## config.mk

```make
export PLATFORM = ihp-sg13g2
export DESIGN_NAME = div_flat
export DESIGN_NICKNAME = d
export VERILOG_FILES = /design/src/rtl/div_if.sv /design/src/rtl/div.sv /design/src/flat_wrapper.sv
export SDC_FILE = /design/constraint.sdc
export NUM_CORES = 1
export LEC_CHECK = 0
export BUFFER_PORTS_ARGS = -buffer_cell sg13g2_buf_2
export CAP_MARGIN = 20
export CORE_ASPECT_RATIO = 0.7
export CORE_MARGIN = 25
export CORE_UTILIZATION = 45
export DETAILED_ROUTE_END_ITERATION = 16
export GPL_ROUTABILITY_DRIVEN = 0
export PLACE_DENSITY_LB_ADDON = 0.3
export SYNTH_ARGS = -nofsm -noshare
export SYNTH_HDL_FRONTEND = slang
export SYNTH_SLANG_ARGS = --single-unit
```

## constraint.sdc

```tcl
create_clock -name ck -period 4.2 [get_ports ck]
set_clock_uncertainty 0.2 [all_clocks]
set_input_delay 0.21 -clock ck [delete_from_list [all_inputs] [get_ports ck]]
set_output_delay 0.21 -clock ck [all_outputs]
set_load 0.005 [all_outputs]
```

## src/rtl/div_if.sv

```systemverilog
// Operand/result bundle for the sequential divider: start/fin handshake plus
// operands and registered results.
interface div_if #(
    parameter int DW = 16,
    parameter int VW = 8
);
    logic          start;
    logic [DW-1:0] A;
    logic [VW-1:0] B;
    logic [DW-1:0] Q;
    logic [VW-1:0] R;
    logic          busy;
    logic          fin;
    logic          dz;

    modport master (output start, A, B, input  Q, R, busy, fin, dz);
    modport slave  (input  start, A, B, output Q, R, busy, fin, dz);
endinterface

```

## src/rtl/div.sv

```systemverilog
// Sequential restoring divider: one quotient bit per clock, MSB first,
// with a start/fin handshake and divide-by-zero flag.
module div #(
    parameter int DW = 16,
    parameter int VW = 8
) (
    input  logic ck,
    input  logic rst_n,
    div_if.slave bus
);
    localparam int CW = (DW > 1) ? $clog2(DW) : 1;
    localparam logic [CW-1:0] LAST = CW'(DW - 1);

    typedef enum logic [1:0] {IDLE, RUN, DONE} state_t;

    state_t        state_q, state_d;
    logic [DW-1:0] ina_q, ina_d;
    logic [VW-1:0] inb_q, inb_d;
    logic [VW-1:0] p_q, p_d;
    logic [CW-1:0] cnt_q, cnt_d;
    logic [DW-1:0] q_q, q_d;
    logic [VW-1:0] r_q, r_d;
    logic          busy_q, busy_d;
    logic          fin_q, fin_d;
    logic          dz_q, dz_d;

    logic [VW:0]   t;
    logic [VW-1:0] diff;
    logic          ge;

    always_ff @(posedge ck or negedge rst_n) begin
        if (!rst_n) begin
            state_q <= IDLE;
            ina_q   <= '0;
            inb_q   <= '0;
            p_q     <= '0;
            cnt_q   <= '0;
            q_q     <= '0;
            r_q     <= '0;
            busy_q  <= 1'b0;
            fin_q   <= 1'b0;
            dz_q    <= 1'b0;
        end else begin
            state_q <= state_d;
            ina_q   <= ina_d;
            inb_q   <= inb_d;
            p_q     <= p_d;
            cnt_q   <= cnt_d;
            q_q     <= q_d;
            r_q     <= r_d;
            busy_q  <= busy_d;
            fin_q   <= fin_d;
            dz_q    <= dz_d;
        end
    end

    always_comb begin
        state_d = state_q;
        ina_d   = ina_q;
        inb_d   = inb_q;
        p_d     = p_q;
        cnt_d   = cnt_q;
        q_d     = q_q;
        r_d     = r_q;
        busy_d  = busy_q;
        fin_d   = 1'b0;
        dz_d    = dz_q;

        // Partial remainder stays below the divisor, so the VW+1-bit compare
        // decides the bit and the low VW bits of the difference are exact.
        t    = {p_q, ina_q[DW-1]};
        ge   = (t >= {1'b0, inb_q});
        diff = t[VW-1:0] - inb_q;

        case (state_q)
            IDLE: begin
                busy_d = 1'b0;
            end
            RUN: begin
                ina_d = {ina_q[DW-2:0], 1'b0};
                p_d   = ge ? diff : t[VW-1:0];
                q_d   = {q_q[DW-2:0], ge};
                cnt_d = cnt_q + 1'b1;
                if (cnt_q == LAST) begin
                    r_d     = ge ? diff : t[VW-1:0];
                    state_d = DONE;
                    busy_d  = 1'b0;
                    fin_d   = 1'b1;
                end
            end
            DONE: begin
                // A divide-by-zero lands here with fin still low; it pulses
                // one cycle later so fin follows start by one full cycle.
                if (!fin_q) fin_d = 1'b1;
                else        state_d = IDLE;
            end
            default: state_d = IDLE;
        endcase

        if (bus.start) begin
            fin_d = 1'b0;
            if (bus.B != '0) begin
                state_d = RUN;
                ina_d   = bus.A;
                inb_d   = bus.B;
                cnt_d   = '0;
                p_d     = '0;
                busy_d  = 1'b1;
                dz_d    = 1'b0;
            end else begin
                state_d = DONE;
                q_d     = '1;
                r_d     = bus.A[VW-1:0];
                dz_d    = 1'b1;
                busy_d  = 1'b0;
            end
        end
    end

    assign bus.Q    = q_q;
    assign bus.R    = r_q;
    assign bus.busy = busy_q;
    assign bus.fin  = fin_q;
    assign bus.dz   = dz_q;
endmodule

```

## src/flat_wrapper.sv

```systemverilog
// flat-port wrapper written by rule: the top's interface ports become plain ports
module div_flat 
#(
    parameter int DW = 16,
    parameter int VW = 8
)
  (ck, rst_n, bus_start, bus_A, bus_B, bus_Q, bus_R, bus_busy, bus_fin, bus_dz);
  div_if #(.DW(DW), .VW(VW)) bus_i ();
  input  logic ck;
  input  logic rst_n;
  input wire logic [$bits(bus_i.start)-1:0] bus_start;
  input wire logic [$bits(bus_i.A)-1:0] bus_A;
  input wire logic [$bits(bus_i.B)-1:0] bus_B;
  output wire logic [$bits(bus_i.Q)-1:0] bus_Q;
  output wire logic [$bits(bus_i.R)-1:0] bus_R;
  output wire logic [$bits(bus_i.busy)-1:0] bus_busy;
  output wire logic [$bits(bus_i.fin)-1:0] bus_fin;
  output wire logic [$bits(bus_i.dz)-1:0] bus_dz;
  assign bus_i.start = bus_start;
  assign bus_i.A = bus_A;
  assign bus_i.B = bus_B;
  assign bus_Q = bus_i.Q;
  assign bus_R = bus_i.R;
  assign bus_busy = bus_i.busy;
  assign bus_fin = bus_i.fin;
  assign bus_dz = bus_i.dz;
  div #(.DW(DW), .VW(VW)) u_core (.ck(ck), .rst_n(rst_n), .bus(bus_i));
endmodule
```

## ihp-sg13g2_excerpts/config.mk

```make
# From ihp-sg13g2/config.mk (excerpt)
# A value set with ?= is a default, which the design's own settings replace.
export DONT_USE_CELLS += \
sg13g2_lgcp_1 \
sg13g2_sighold \
sg13g2_slgcp_1 \
sg13g2_dfrbp_2
export IO_PLACER_V ?= Metal2
export IO_PLACER_H ?= Metal3
export MIN_ROUTING_LAYER    ?= Metal2
export MAX_ROUTING_LAYER    ?= Metal5
```

## ihp-sg13g2_excerpts/tech.lef

```lef
# From ihp-sg13g2/lef/sg13g2_tech.lef (excerpt)
LAYER Metal2
  TYPE ROUTING ;
  DIRECTION VERTICAL ;
  PITCH 0.48 ;
  WIDTH 0.20 ;
END Metal2
LAYER Metal3
  TYPE ROUTING ;
  DIRECTION HORIZONTAL ;
  PITCH 0.42 ;
  WIDTH 0.20 ;
END Metal3
LAYER Metal4
  TYPE ROUTING ;
  DIRECTION VERTICAL ;
  PITCH 0.48 ;
  WIDTH 0.20 ;
END Metal4
LAYER Metal5
  TYPE ROUTING ;
  DIRECTION HORIZONTAL ;
  PITCH 0.42 ;
  WIDTH 0.20 ;
END Metal5
# From ihp-sg13g2/lef/sg13g2_stdcell.lef (excerpt)
SITE CoreSite
  CLASS CORE ;
  SIZE 0.48 BY 3.78 ;
END CoreSite
```

## ihp-sg13g2_excerpts/setRC.tcl

```tcl
# From ihp-sg13g2/setRC.tcl (excerpt)
# kohm/um and pF/um, for estimates until the routed wires are extracted.
set_layer_rc -layer Metal2 -resistance 2.53519E-03 -capacitance 1.69121E-04
set_layer_rc -layer Metal3 -resistance 1.54329E-03 -capacitance 1.82832E-04
set_layer_rc -layer Metal4 -resistance 6.31424E-04 -capacitance 1.66454E-04
set_layer_rc -layer Metal5 -resistance 6.84051E-04 -capacitance 8.57431E-05
set_wire_rc -signal -resistance 2.07259E-03 -capacitance 1.73072E-04
set_wire_rc -clock -resistance 2.48603E-03 -capacitance 1.44812E-04
```

## ihp-sg13g2_excerpts/cells.lib

```liberty
/* Excerpt of the cell library that the flow read, with its values unchanged. Cells: for some kinds
   of gate, the type with the most total area after synthesis of run 1. It also covers part of the
   worst setup path after synthesis of run 1. Some of that path's arcs have their delay table, in
   full. Of an arc's conditions, only those that set its delay on the path are kept. Everything else
   is left out. */
/* ihp-sg13g2/lib/sg13g2_stdcell_typ_1p20V_25C.lib */
library (sg13g2_stdcell_typ_1p20V_25C) {
  delay_model : table_lookup;
  capacitive_load_unit (1,pf);
  leakage_power_unit : "1pW";
  time_unit : "1ns";
  voltage_unit : "1V";
  nom_temperature : 25;
  nom_voltage : 1.2;
  operating_conditions (sg13g2_stdcell_typ_1p20V_25C) {
    process : 1;
    temperature : 25;
    voltage : 1.2;
  }
  lu_table_template (TIMING_DELAY_7x7ds1) {
    variable_1 : input_net_transition;
    variable_2 : total_output_net_capacitance;
  }
  cell (sg13g2_a21oi_1) {
    area : 9.072;
    cell_leakage_power : 114.477;
    pin (Y) {
      direction : "output";
      function : "!((A1*A2)+B1)";
    }
    pin (A1) {
      direction : "input";
      capacitance : 0.00301392;
    }
    pin (A2) {
      direction : "input";
      capacitance : 0.00304949;
    }
    pin (B1) {
      direction : "input";
      capacitance : 0.00287829;
    }
  }
  cell (sg13g2_a21oi_2) {
    area : 14.5152;
    pin (Y) {
      direction : "output";
      function : "!((A1*A2)+B1)";
      timing () {
        related_pin : "B1";
        timing_sense : negative_unate;
        timing_type : combinational;
        when : "(A1 * !A2)";
        cell_rise (TIMING_DELAY_7x7ds1) {
          index_1 ("0.0186, 0.0966, 0.174, 0.3294, 0.6408, 1.263, 2.5074");
          index_2 ("0.001, 0.0468, 0.078, 0.1296, 0.216, 0.36, 0.6");
          values ( \
            "0.0401992, 0.177198, 0.267732, 0.416975, 0.666553, 1.08196, 1.77466", \
            "0.0660543, 0.212434, 0.303201, 0.452871, 0.702881, 1.11871, 1.81278", \
            "0.0811689, 0.246335, 0.338157, 0.487712, 0.737717, 1.15453, 1.84717", \
            "0.101726, 0.305888, 0.406276, 0.560024, 0.810386, 1.22611, 1.91903", \
            "0.129708, 0.396979, 0.519972, 0.694218, 0.957056, 1.37613, 2.06865", \
            "0.166471, 0.522301, 0.680492, 0.899651, 1.20706, 1.66057, 2.36242", \
            "0.214104, 0.6855, 0.900527, 1.18816, 1.58371, 2.13, 2.91472" \
          );
        }
      }
    }
    pin (A1) {
      direction : "input";
      capacitance : 0.00581304;
    }
    pin (A2) {
      direction : "input";
      capacitance : 0.00608028;
    }
    pin (B1) {
      direction : "input";
      capacitance : 0.00564011;
    }
  }
  cell (sg13g2_and2_1) {
    area : 9.072;
    cell_leakage_power : 137.61;
    pin (X) {
      direction : "output";
      function : "(A*B)";
    }
    pin (A) {
      direction : "input";
      capacitance : 0.00254256;
    }
    pin (B) {
      direction : "input";
      capacitance : 0.00253612;
    }
  }
  cell (sg13g2_dfrbpq_1) {
    area : 48.9888;
    cell_leakage_power : 510.516;
    pin (Q) {
      direction : "output";
      function : "IQ";
      timing () {
        related_pin : "CLK";
        timing_sense : non_unate;
        timing_type : rising_edge;
        cell_rise (TIMING_DELAY_7x7ds1) {
          index_1 ("0.0186, 0.0966, 0.174, 0.3294, 0.6408, 1.263, 2.5074");
          index_2 ("0.001, 0.0234, 0.039, 0.0648, 0.108, 0.18, 0.3");
          values ( \
            "0.156312, 0.221556, 0.264872, 0.336742, 0.456284, 0.655461, 0.98727", \
            "0.193883, 0.259702, 0.303134, 0.374646, 0.494267, 0.693571, 1.02603", \
            "0.219552, 0.28525, 0.328671, 0.400172, 0.519756, 0.718981, 1.05283", \
            "0.258003, 0.323679, 0.367198, 0.438686, 0.558207, 0.75734, 1.0894", \
            "0.313349, 0.378983, 0.422406, 0.494019, 0.613563, 0.812697, 1.14462", \
            "0.389671, 0.455303, 0.498808, 0.570266, 0.689911, 0.889149, 1.22102", \
            "0.492522, 0.55849, 0.601935, 0.673454, 0.793027, 0.992345, 1.32417" \
          );
        }
      }
    }
    pin (CLK) {
      direction : "input";
      capacitance : 0.00276968;
    }
    pin (D) {
      direction : "input";
      capacitance : 0.00141962;
    }
    pin (RESET_B) {
      direction : "input";
      capacitance : 0.00508666;
    }
    ff (IQ,IQN) {
      clear : "RESET_B'";
      clocked_on : "CLK";
      next_state : "D";
    }
  }
  cell (sg13g2_nand2_1) {
    area : 7.2576;
    cell_leakage_power : 81.2456;
    pin (Y) {
      direction : "output";
      function : "!(A*B)";
    }
    pin (A) {
      direction : "input";
      capacitance : 0.00288593;
    }
    pin (B) {
      direction : "input";
      capacitance : 0.00297812;
    }
  }
  cell (sg13g2_nor2b_1) {
    area : 9.072;
    pin (Y) {
      direction : "output";
      function : "!(A+!B_N)";
      timing () {
        related_pin : "B_N";
        timing_sense : positive_unate;
        timing_type : combinational;
        cell_rise (TIMING_DELAY_7x7ds1) {
          index_1 ("0.0186, 0.0966, 0.174, 0.3294, 0.6408, 1.263, 2.5074");
          index_2 ("0.001, 0.0234, 0.039, 0.0648, 0.108, 0.18, 0.3");
          values ( \
            "0.0718906, 0.203199, 0.292994, 0.441362, 0.689935, 1.10338, 1.79305", \
            "0.105429, 0.236985, 0.327056, 0.475574, 0.724119, 1.13847, 1.82787", \
            "0.126989, 0.258726, 0.348764, 0.49739, 0.746092, 1.15988, 1.85035", \
            "0.15766, 0.290193, 0.380441, 0.529099, 0.777586, 1.19165, 1.88131", \
            "0.199678, 0.335331, 0.425212, 0.574097, 0.822785, 1.23694, 1.92687", \
            "0.257633, 0.399417, 0.489182, 0.638048, 0.887326, 1.3009, 1.99071", \
            "0.33249, 0.488753, 0.578974, 0.728364, 0.977157, 1.39116, 2.08124" \
          );
        }
      }
    }
    pin (A) {
      direction : "input";
      capacitance : 0.00292348;
    }
    pin (B_N) {
      direction : "input";
      capacitance : 0.00226593;
    }
  }
  cell (sg13g2_o21ai_1) {
    area : 9.072;
    cell_leakage_power : 126.64;
    pin (Y) {
      direction : "output";
      function : "!((A1+A2)*B1)";
    }
    pin (A1) {
      direction : "input";
      capacitance : 0.00337155;
    }
    pin (A2) {
      direction : "input";
      capacitance : 0.0033406;
    }
    pin (B1) {
      direction : "input";
      capacitance : 0.00320963;
    }
  }
}
```

# The excerpt's cells in the synthesized netlist of run 1
[synth_cells_by_type] lib_cell="dfrbpq_1" count=65 total_area_um2=3184.3
[synth_cells_by_type] lib_cell="o21ai_1" count=52 total_area_um2=471.7
[synth_cells_by_type] lib_cell="nand2_1" count=62 total_area_um2=450.0
[synth_cells_by_type] lib_cell="a21oi_1" count=33 total_area_um2=299.4
[synth_cells_by_type] lib_cell="and2_1" count=19 total_area_um2=172.4
[synth_cells_by_type] lib_cell="a21oi_2" count=4 total_area_um2=58.1
[synth_cells_by_type] lib_cell="nor2b_1" count=6 total_area_um2=54.4
[synth_cells_by_type] lib_cell="types not in the excerpt (23)" count=126 total_area_um2=1293.6
[synth_cells_by_type] lib_cell="total" count=367 total_area_um2=5983.8

# Cell delays on the worst setup path before layout of run 1
# Ideal clock, no wire load.
[synth_launch] kind="flip-flop to flip-flop" launch_clock_arrival_ns=0.0000
[synth_arcs] lib_cell="dfrbpq_1" pins="CLK to Q" edge_in_out="rise to rise" in_slew_ns=0.0000 load_cap_pF=0.0137 cell_delay_ns=0.1842
[synth_arcs] lib_cell="nor2b_1" pins="B_N to Y" edge_in_out="rise to rise" in_slew_ns=0.0658 load_cap_pF=0.0092 cell_delay_ns=0.1406
[synth_arcs] lib_cell="o21ai_1" pins="A1 to Y" edge_in_out="rise to fall" in_slew_ns=0.0988 load_cap_pF=0.0055 cell_delay_ns=0.0945
[synth_arcs] lib_cell="a21oi_2" pins="B1 to Y" edge_in_out="fall to rise" in_slew_ns=0.0594 load_cap_pF=0.0198 cell_delay_ns=0.1121
[synth_arcs] lib_cell="mux2_1" pins="S to X" edge_in_out="rise to fall" in_slew_ns=0.1115 load_cap_pF=0.0056 cell_delay_ns=0.1898
[synth_arcs] lib_cell="nor4_2" pins="C to Y" edge_in_out="fall to rise" in_slew_ns=0.0430 load_cap_pF=0.0051 cell_delay_ns=0.1236
[synth_arcs] lib_cell="xnor2_1" pins="B to Y" edge_in_out="rise to rise" in_slew_ns=0.1083 load_cap_pF=0.0066 cell_delay_ns=0.1207
[synth_arcs] lib_cell="a21oi_1" pins="A2 to Y" edge_in_out="rise to fall" in_slew_ns=0.0969 load_cap_pF=0.0014 cell_delay_ns=0.0746
[synth_capture] arrival_time_ns=1.0401 required_ns=3.8715 setup_slack_ns=2.8314

==> results of run 1 <==
cell families after synthesis:
group / Yosys count
AO/OA/AOI/OAI: 93
XOR/XNOR: 16
buffers and inverters: 32
flip-flops: 65
multiplexers: 6
AND/OR/NAND/NOR: 155
cells in the final DEF (no fill, tap or decap), types with 4 or more instances in the layout:
master / netlist / routed
nand2_1: 62 / 62
a21oi_2: 4 / 4
nand3_1: 18 / 18
and2_1: 19 / 19
nor2_1: 11 / 11
dlygate4sd3_1: 0 / 30
nor2b_1: 6 / 6
mux2_1: 6 / 6
a21oi_1: 33 / 33
and3_1: 8 / 8
buf_8: 0 / 16
xor2_1: 6 / 6
o21ai_1: 52 / 52
xnor2_1: 10 / 10
buf_1: 19 / 34
inv_1: 10 / 25
nor3_1: 4 / 4
dfrbpq_1: 65 / 65
buf_2: 2 / 53
nand2b_1: 13 / 13
path summary, 6_finish.rpt:
path | startpoint | end | cells past startpoint
max | bus_B[0] | u_core.bus.Q[8] | 8
min | u_core.bus.dz | u_core.bus.dz | 2
max reg2reg | u_core.p_q[0] | u_core.bus.R[3] | 7
min reg2reg | u_core.bus.dz | u_core.bus.dz | 2
max in group asynchronous | rst_n | u_core.bus.Q[10] | 6
min in group asynchronous | rst_n | u_core.bus.fin | 2
metrics by stage:
stage	cells	total power [µW]	instance area [µm²]
floorplan	367	1130	5980
global placement	432	1220	6540
detailed placement	432	1230	6540
CTS	494	1730	7500
global route	494	1800	7500
finish	494	1720	7500
timing repair:
item                                    4_1_cts  5_1_grt
endpoints found under the setup margin        0        0
endpoints found under the hold margin        38        0
resized for setup                             0        0
hold buffers                                 30        0
layout make-up:
type                    instances  area [µm²]  area share (%)
clock buffers                  17         392            5.22
repair buffers                117        1220            16.2
clock inverters                15        81.6            1.09
multi-input cells             270        2570            34.3
flip-flops and latches         65        3180            42.4
inverters                      10        54.4           0.725
power groups by stage:
| stage | Sequential (µW) | Clock (µW) | Combinational (µW) |
|---|---|---|---|
| final | 986 | 479 | 255 |
| after global routing | 996 | 516 | 286 |
| after CTS | 987 | 488 | 257 |
| after detailed placement | 995 | 0 | 237 |
| after global placement | 991 | 0 | 232 |
| after floorplan | 982 | 0 | 145 |
layer usage:
layer	track usage [%]	vias up	part of all wire, %
Metal1	-	1535	-
Metal2	14.6	1322	50
Metal3	10.5	45	48
Metal4	0	0	2.0
Metal5	0	-	0
worst max-delay path, cell delays in order:
cell	delay (ps)
dlygate4sd3_1	380
buf_2	90
nor4_1	200
nand3_1	350
buf_1	220
buf_1	170
buf_1	180
nand3_1	70
sequential cells by signal, indices dropped and copies added, names as in the netlist:
| signal | cells |
|---|---|
| u_core.bus.Q | 16 |
| u_core.bus.R | 8 |
| u_core.bus.busy | 1 |
| u_core.bus.dz | 1 |
| u_core.bus.fin | 1 |
| u_core.cnt_q | 4 |
| u_core.ina_q | 16 |
| u_core.inb_q | 8 |
| u_core.p_q | 8 |
| u_core.state_q | 2 |
==> impl_metrics.csv, run 1 <==
group,metric,value,unit
synthesis,yosysMostFrequentCell,"dfrbpq_1",
synthesis,synth_compound_area_share,14.7,%
global_routing,first_global_vias,3086,
route,wl_metal4,251,µm
critical_path,worst_ep_required_time,4200,ps
layout,drive_gt1_share,16.0,%
sta,fin_ws,2330,ps
synthesis,ys_ff_latch,65,
floorplan,die_w,188,µm
sta,drv_fanout,1,
critical_path,crit_path_end_kind,"flip-flop",
synthesis,yosys_most_used_dff,"dfrbpq_1",
power,ir_drop,4.25,mV
cts,cts_made_buffers,17,
power,p_sw,357,µW
status,violations,"fanout limit",
cts,clock_latency,330,ps
power,power.internal,1360,µW
route,wirelength,12300,µm
synthesis,ys_seq_area_share,53.2,%
flow_run,drv_cap,0,
route,drt_iter0_drc,236,
sta,tightest_slew,569,ps
floorplan,dieHeight,146,µm
sta,fin_crit_sh,44.5,%
floorplan,ios,54,
cts,cts.sinks,65,
sta,rsz0062_at_grt,"false",
placement,post-dp-hpwl,9410,µm
placement,pre_cts_ws,2390,ps
status,status,"finished with violations",
cts,clkSlewWorstSetupHoldPaths,30,ps
floorplan,rows,25,
layout,fillCellCount,691,
synthesis,yosys.area.top_type,"dfrbpq_1",
synthesis,ys_top_cells_by_count,"dfrbpq_1, nand2_1, o21ai_1, a21oi_1",
power,clkPwrFrac,27.8,%
synthesis,yosys-top-cells-area,"dfrbpq_1, o21ai_1, nand2_1",
route,wl_per_cell,25.0,µm
route,viasPerCell,5.87,
route,metal3_length,5910,µm
critical_path,critPathLaunchType,"input port",
power,power_leakage,0.396,µW
floorplan,coreArea,13000,µm²
critical_path,crit_fanout,8,
cts,htreeDepth,4,
layout,layout.nets,508,
cts,cts_root_buffer,"buf_4",
layout,area_growth,25.4,%
floorplan,tap_cells,0,
synthesis,synthMuxAreaShare,1.82,%
synthesis,synth_comb_area_leader,"simple AND/OR/NAND/NOR gates",
cts,clk_path_buf_depth,2,
sta,relSlewSlack,77.3,%
floorplan,dieArea,27500,µm²
sta,setup_viol,0,
synthesis,ys_warn_count,1,
route,route.antenna.remaining_nets,0,
power,powerDensity,229,nW/µm²
cts,tritoncts,"built",
hold_path,min_path_type,"reg2reg",
power,combPwrFrac,14.8,%
global_routing,overflow,0,
sta,period_minus_slack,1870,ps
synthesis,syn_inst,367,
layout,diodes,0,
synthesis,synthXorXnorAreaFrac,3.88,%
synthesis,synthSimpleGateAreaFrac,22.6,%
synthesis,avgSynthCellArea,16.3,µm²
synthesis,syn_nets,394,
power,swShare,20.8,%
critical_path,criticalPathCategory,"in2reg",
synthesis,yosysUniqueCellTypes,30,
synthesis,syn_area,5980,µm²
global_routing,grt_use_total,6.16,%
route,drc_errors,0,
floorplan,start_util,46.1,%
sta,clock.fmax,535,MHz
synthesis,yosysTopAreaCellShare,53.2,%
sta,hold_violations,0,
route,vias,2902,
critical_path,critPathArrivalTime,1870,ps
route,wl_metal2,6180,µm
route,dr.pass1.iters,4,
sta,drv_slew,0,
global_routing,grt_max_degree,17,
global_routing,grt_antenna_before_repair,0,
placement,port_buffers,53,
power,sequentialPowerShare,57.3,%
sta,whs,103,ps
global_routing,grt_pass1_wl,19700,µm
layout,fin_util,57.8,%
sta,tns,0,ps
cts,postCtsSetupRepairBufs,0,
critical_path,r2r_slack,2390,ps
Note: power is estimated with default switching activity, not from simulation.
==> run 2, diff against run 1 <==
==> constraint.sdc (replaced) <==
create_clock -name ck -period 1.5 [get_ports ck]
set_clock_uncertainty 0.2 [all_clocks]
set_input_delay 0.075 -clock ck [delete_from_list [all_inputs] [get_ports ck]]
set_output_delay 0.075 -clock ck [all_outputs]
set_load 0.005 [all_outputs]
==> impl_metrics.csv, run 2 (synthesis gave the netlist of run 1 again) <==
group,metric,value,unit
route,metal3_length,6150,µm
global_routing,grt_max_degree,17,
global_routing,grt_use_total,6.57,%
layout,final_common_cell,"buf_2",
sta,fin_crit_sh,98.2,%
power,sequentialPowerShare,55.9,%
route,wirelength,13300,µm
floorplan,dieArea,27500,µm²
status,violations,"fanout limit",
power,clkPwrFrac,27.4,%
critical_path,critPathArrivalTime,1470,ps
placement,pre_cts_ws,-25.8,ps
placement,port_buffers,53,
route,drt_iter0_drc,196,
floorplan,start_util,46.1,%
route,viasPerCell,5.72,
sta,setup_viol,0,
global_routing,grt_antenna_before_repair,0,
power,power_leakage,0.363,µW
layout,layout_common_cells,"buf_2, nand2_1, buf_1, dfrbpq_1, o21ai_1",
sta,rsz0062_at_grt,"true",
sta,period_minus_slack,1470,ps
placement,post-dp-hpwl,9840,µm
layout,area_growth,34.3,%
floorplan,tap_cells,0,
route,wl_metal4,280,µm
cts,tritoncts,"built",
global_routing,first_global_vias,3173,
power,power,4930,µW
route,drc_errors,0,
cts,clock_latency,330,ps
route,dr.pass1.iters,4,
power,swShare,21.2,%
layout,fin_util,62.0,%
route,route.antenna.remaining_nets,0,
critical_path,r2r_slack,30,ps
critical_path,worst_ep_required_time,1490,ps
route,vias,3104,
sta,tightest_slew,295,ps
floorplan,ios,54,
status,status,"finished with violations",
sta,drv_slew,0,
layout,multi_input_area,2630,µm²
cts,cts.sinks,65,
layout,layout.nets,557,
floorplan,rows,25,
power,powerDensity,613,nW/µm²
cts,clkSlewWorstSetupHoldPaths,30,ps
cts,cts_made_buffers,17,
cts,clk_path_buf_depth,2,
sta,clock.fmax,679,MHz
critical_path,crit_fanout,3,
layout,drive_gt1_share,21.2,%
global_routing,overflow,0,
power,p_sw,1050,µW
critical_path,criticalPathCategory,"reg2reg",
sta,relSlewSlack,88.2,%
cts,cts_root_buffer,"buf_4",
sta,fin_ws,26.7,ps
cts,htreeDepth,4,
power,power.internal,3880,µW
layout,seq_area,3200,µm²
route,wl_metal2,6870,µm
sta,hold_violations,0,
global_routing,grt_pass1_wl,20700,µm
floorplan,coreArea,13000,µm²
power,combPwrFrac,16.7,%
route,wl_per_cell,24.5,µm
layout,fillCellCount,683,
power,ir_drop,22.8,mV
critical_path,crit_path_end_kind,"flip-flop",
layout,diodes,0,
flow_run,drv_cap,0,
sta,drv_fanout,1,
critical_path,critPathLaunchType,"flip-flop",
hold_path,min_path_type,"in2reg",
floorplan,dieHeight,146,µm
floorplan,die_w,188,µm
-- run 2: cell count changes in the layout (fill, tap and decap cells not counted), moves of 3 or more --
| cell | previous run | this run |
|---|---|---|
| buf_1 | 34 | 61 |
| buf_2 | 53 | 66 |
| buf_4 | 1 | 5 |
| dfrbpq_1 | 65 | 57 |
| dfrbpq_2 | 0 | 8 |
| dlygate4sd3_1 | 30 | 34 |
| nor3_1 | 4 | 1 |
| nor3_2 | 2 | 5 |
-- run 2: layout make-up --
cell class,instances,share of cell area [%]
Clock buffer,17,4.88
Timing Repair Buffer,166,20.9
Clock inverter,15,1.02
Inverter,10,0.700
Multi-Input combinational cell,270,32.7
Sequential cell,65,39.8
-- run 2: metrics by stage --
stage,cells,setup TNS [ps],instance area [µm²],hold slack [ps]
final,543,0,8040,85.3
after global routing,543,-303,8040,63.2
after CTS,532,0,7900,59.4
after detailed placement,463,-48.5,6830,38.3
after global placement,463,0,6830,35.4
after floorplan,367,0,5980,-29.4
-- run 2: critical path, stage by stage (launching register included) --
cell and delay [ps]:
dfrbpq_2 190, nand2b_2 120, a21oi_2 120, nand2_2 80, a221oi_1 200, buf_2 150
nor3_2 50, xnor2_1 120, o21ai_1 120
-- run 2: what timing repair did --
action	4_1_cts	5_1_grt
setup buffers	2	12
endpoints found under the hold margin	58	0
setup endpoints to repair	8	17
pin swaps	3	20
hold buffers	35	0
resized for setup	4	18
-- run 2: final timing paths --
check / startpoint / end / cells past startpoint
hold reg to reg: u_core.ina_q[0] / u_core.ina_q[0] / 2
min in group asynchronous: rst_n / u_core.bus.R[3] / 2
max in group asynchronous: rst_n / u_core.cnt_q[1] / 4
setup reg to reg: u_core.ina_q[15] / u_core.bus.R[2] / 8
setup / recovery: u_core.ina_q[15] / u_core.bus.R[2] / 8
hold / removal: bus_A[10] / u_core.ina_q[10] / 4
-- run 2: per-layer routing --
| layer | vias to the layer above | track usage, % | part of all wire [%] |
|---|---|---|---|
| Metal5 | - | 0 | 0.17 |
| Metal4 | 3 | 0 | 2.1 |
| Metal3 | 61 | 11.1 | 46 |
| Metal2 | 1391 | 15.7 | 52 |
| Metal1 | 1649 | - | - |
-- run 2: power by group through the flow --
stage	clock (µW)	sequential [µW]	combinational (µW)
floorplan	0	2750	405
global placement	0	2760	703
detailed placement	0	2770	722
CTS	1370	2750	794
global route	1460	2780	919
finish	1350	2760	822
==> run 3, diff against run 2 <==
--- a/config.mk
+++ b/config.mk
@@ -13,6 +13,7 @@
 export DETAILED_ROUTE_END_ITERATION = 16
 export GPL_ROUTABILITY_DRIVEN = 0
 export PLACE_DENSITY_LB_ADDON = 0.3
+export SETUP_SLACK_MARGIN = 0.3
 export SYNTH_ARGS = -nofsm -noshare
 export SYNTH_HDL_FRONTEND = slang
 export SYNTH_SLANG_ARGS = --single-unit
==> impl_metrics.csv, run 3 (synthesis gave the netlist of run 1 again) <==
group,metric,value,unit
critical_path,critPathArrivalTime,1480,ps
cts,htreeDepth,4,
route,viasPerCell,5.90,
cts,clkSlewWorstSetupHoldPaths,30,ps
placement,port_buffers,53,
status,violations,"hold timing, fanout limit",
sta,whs,-15.4,ps
global_routing,overflow,0,
critical_path,crit_path_end_kind,"flip-flop",
route,drc_errors,0,
sta,drv_fanout,1,
sta,tightest_slew,242,ps
sta,hold_violations,4,
global_routing,first_global_vias,3215,
cts,cts_made_buffers,17,
sta,setup_viol,0,
critical_path,criticalPathCategory,"reg2reg",
cts,tritoncts,"built",
sta,period_minus_slack,1470,ps
cts,clk_path_buf_depth,2,
layout,final_common_cell,"buf_2",
layout,postLayoutCellArea,8270,µm²
critical_path,critPathLaunchType,"flip-flop",
global_routing,grt_max_degree,17,
layout,layout.nets,564,
sta,clock.fmax,680,MHz
status,status,"finished with violations",
cts,cts.sinks,65,
cts,cts_root_buffer,"buf_4",
sta,drv_slew,0,
layout,seq_area,3210,µm²
layout,diodes,0,
route,wirelength,13700,µm
flow_run,drv_cap,0,
cts,clock_latency,330,ps
sta,fin_crit_sh,98.1,%
layout,multi_input_area,2650,µm²
floorplan,tap_cells,0,
route,wl_metal2,6870,µm
global_routing,grt_use_total,6.57,%
floorplan,coreArea,13000,µm²
floorplan,ios,54,
floorplan,dieArea,27500,µm²
route,dr.pass1.iters,4,
layout,layout_common_cells,"buf_2, nand2_1, buf_1, o21ai_1, dfrbpq_1",
critical_path,crit_fanout,6,
route,vias,3247,
route,drt_iter0_drc,264,
floorplan,start_util,46.1,%
floorplan,dieHeight,146,µm
placement,dpl_cell_area,6770,µm²
layout,area_growth,38.2,%
route,wl_per_cell,24.9,µm
layout,drive_gt1_share,24.4,%
route,wl_metal4,475,µm
placement,post-dp-hpwl,9550,µm
route,route.antenna.remaining_nets,0,
route,metal3_length,6350,µm
floorplan,die_w,188,µm
critical_path,worst_ep_required_time,1510,ps
layout,fillCellCount,666,
global_routing,grt_antenna_before_repair,0,
sta,rsz0062_at_grt,"true",
power,power_leakage,0.357,µW
power,power,5020,µW
power,powerDensity,607,nW/µm²
power,ir_drop,10.8,mV
global_routing,grt_pass1_wl,20800,µm
sta,relSlewSlack,90.4,%
hold_path,min_path_type,"in2reg",
floorplan,rows,25,
-- run 3: cell types whose count changed in the layout (fill, tap and decap cells not counted), moves of 2 or more --
cell	delta
buf_1	-3
buf_2	-4
buf_4	+5
buf_8	+6
dfrbpq_1	-6
dfrbpq_2	+6
dlygate4sd3_1	+2
nand2b_1	-2
nand2b_2	+2
nor2b_1	-2
nor2b_2	+2
-- run 3: critical path, stage by stage (launching register included) --
cell and delay (ps):
dfrbpq_2 200, nor2b_2 90, a21oi_2 110, a21oi_2 90
a221oi_1 170, buf_4 150, buf_1 80, nor3_2 40
xnor2_1 120, a21oi_1 100
-- run 3: worst paths after layout --
path	startpoint	endpoint	slack, ps	cells past startpoint
worst max-delay path	u_core.p_q[2]	u_core.p_q[3]	30	9
worst min-delay path	bus_start	u_core.ina_q[1]	-20	5
worst max register to register	u_core.p_q[2]	u_core.p_q[3]	30	9
worst min register to register	u_core.ina_q[0]	u_core.ina_q[0]	90	2
max in group asynchronous	rst_n	u_core.bus.R[3]	470	4
min in group asynchronous	rst_n	u_core.ina_q[14]	130	2
-- run 3: cell type report --
type | instances | area share (%)
Sequential cell | 65 | 38.8
Multi-Input combinational cell | 270 | 32.0
Timing Repair Buffer | 173 | 22.7
Clock buffer | 17 | 4.74
Clock inverter | 15 | 0.987
Inverter | 10 | 0.680
-- run 3: timing repair --
action	in CTS	in global routing
setup endpoints to repair	46	50
gates resized for setup	13	24
hold buffers	34	3
setup buffers	19	15
pin swaps	20	17
gates cloned	0	0
hold endpoints to repair	49	6
-- run 3: metrics by stage --
step	utilization [%]	hold WS [ps]	setup TNS (ps)	setup WS, ps	std cells
6_report	63.8	-15.4	0	28.8	550
5_1_grt	63.8	-6.13	-617	-88.5	550
4_1_cts	61.7	2.90	0	42.2	532
3_5_place_dp	52.2	39.3	-4.86	-4.86	447
3_3_place_gp	52.2	35.1	0	23.4	447
2_1_floorplan	-	-29.4	0	159	367
-- run 3: report_power, final --
part | switching, µW | internal [µW]
Combinational | 422 | 480
Sequential | 122 | 2640
Clock | 525 | 833
-- run 3: routing by layer --
layer | share of wire, % | global-route usage [%]
Metal5 | 0.088 | 0
Metal4 | 3.5 | 0.145
Metal3 | 46 | 11.1
Metal2 | 50 | 15.5
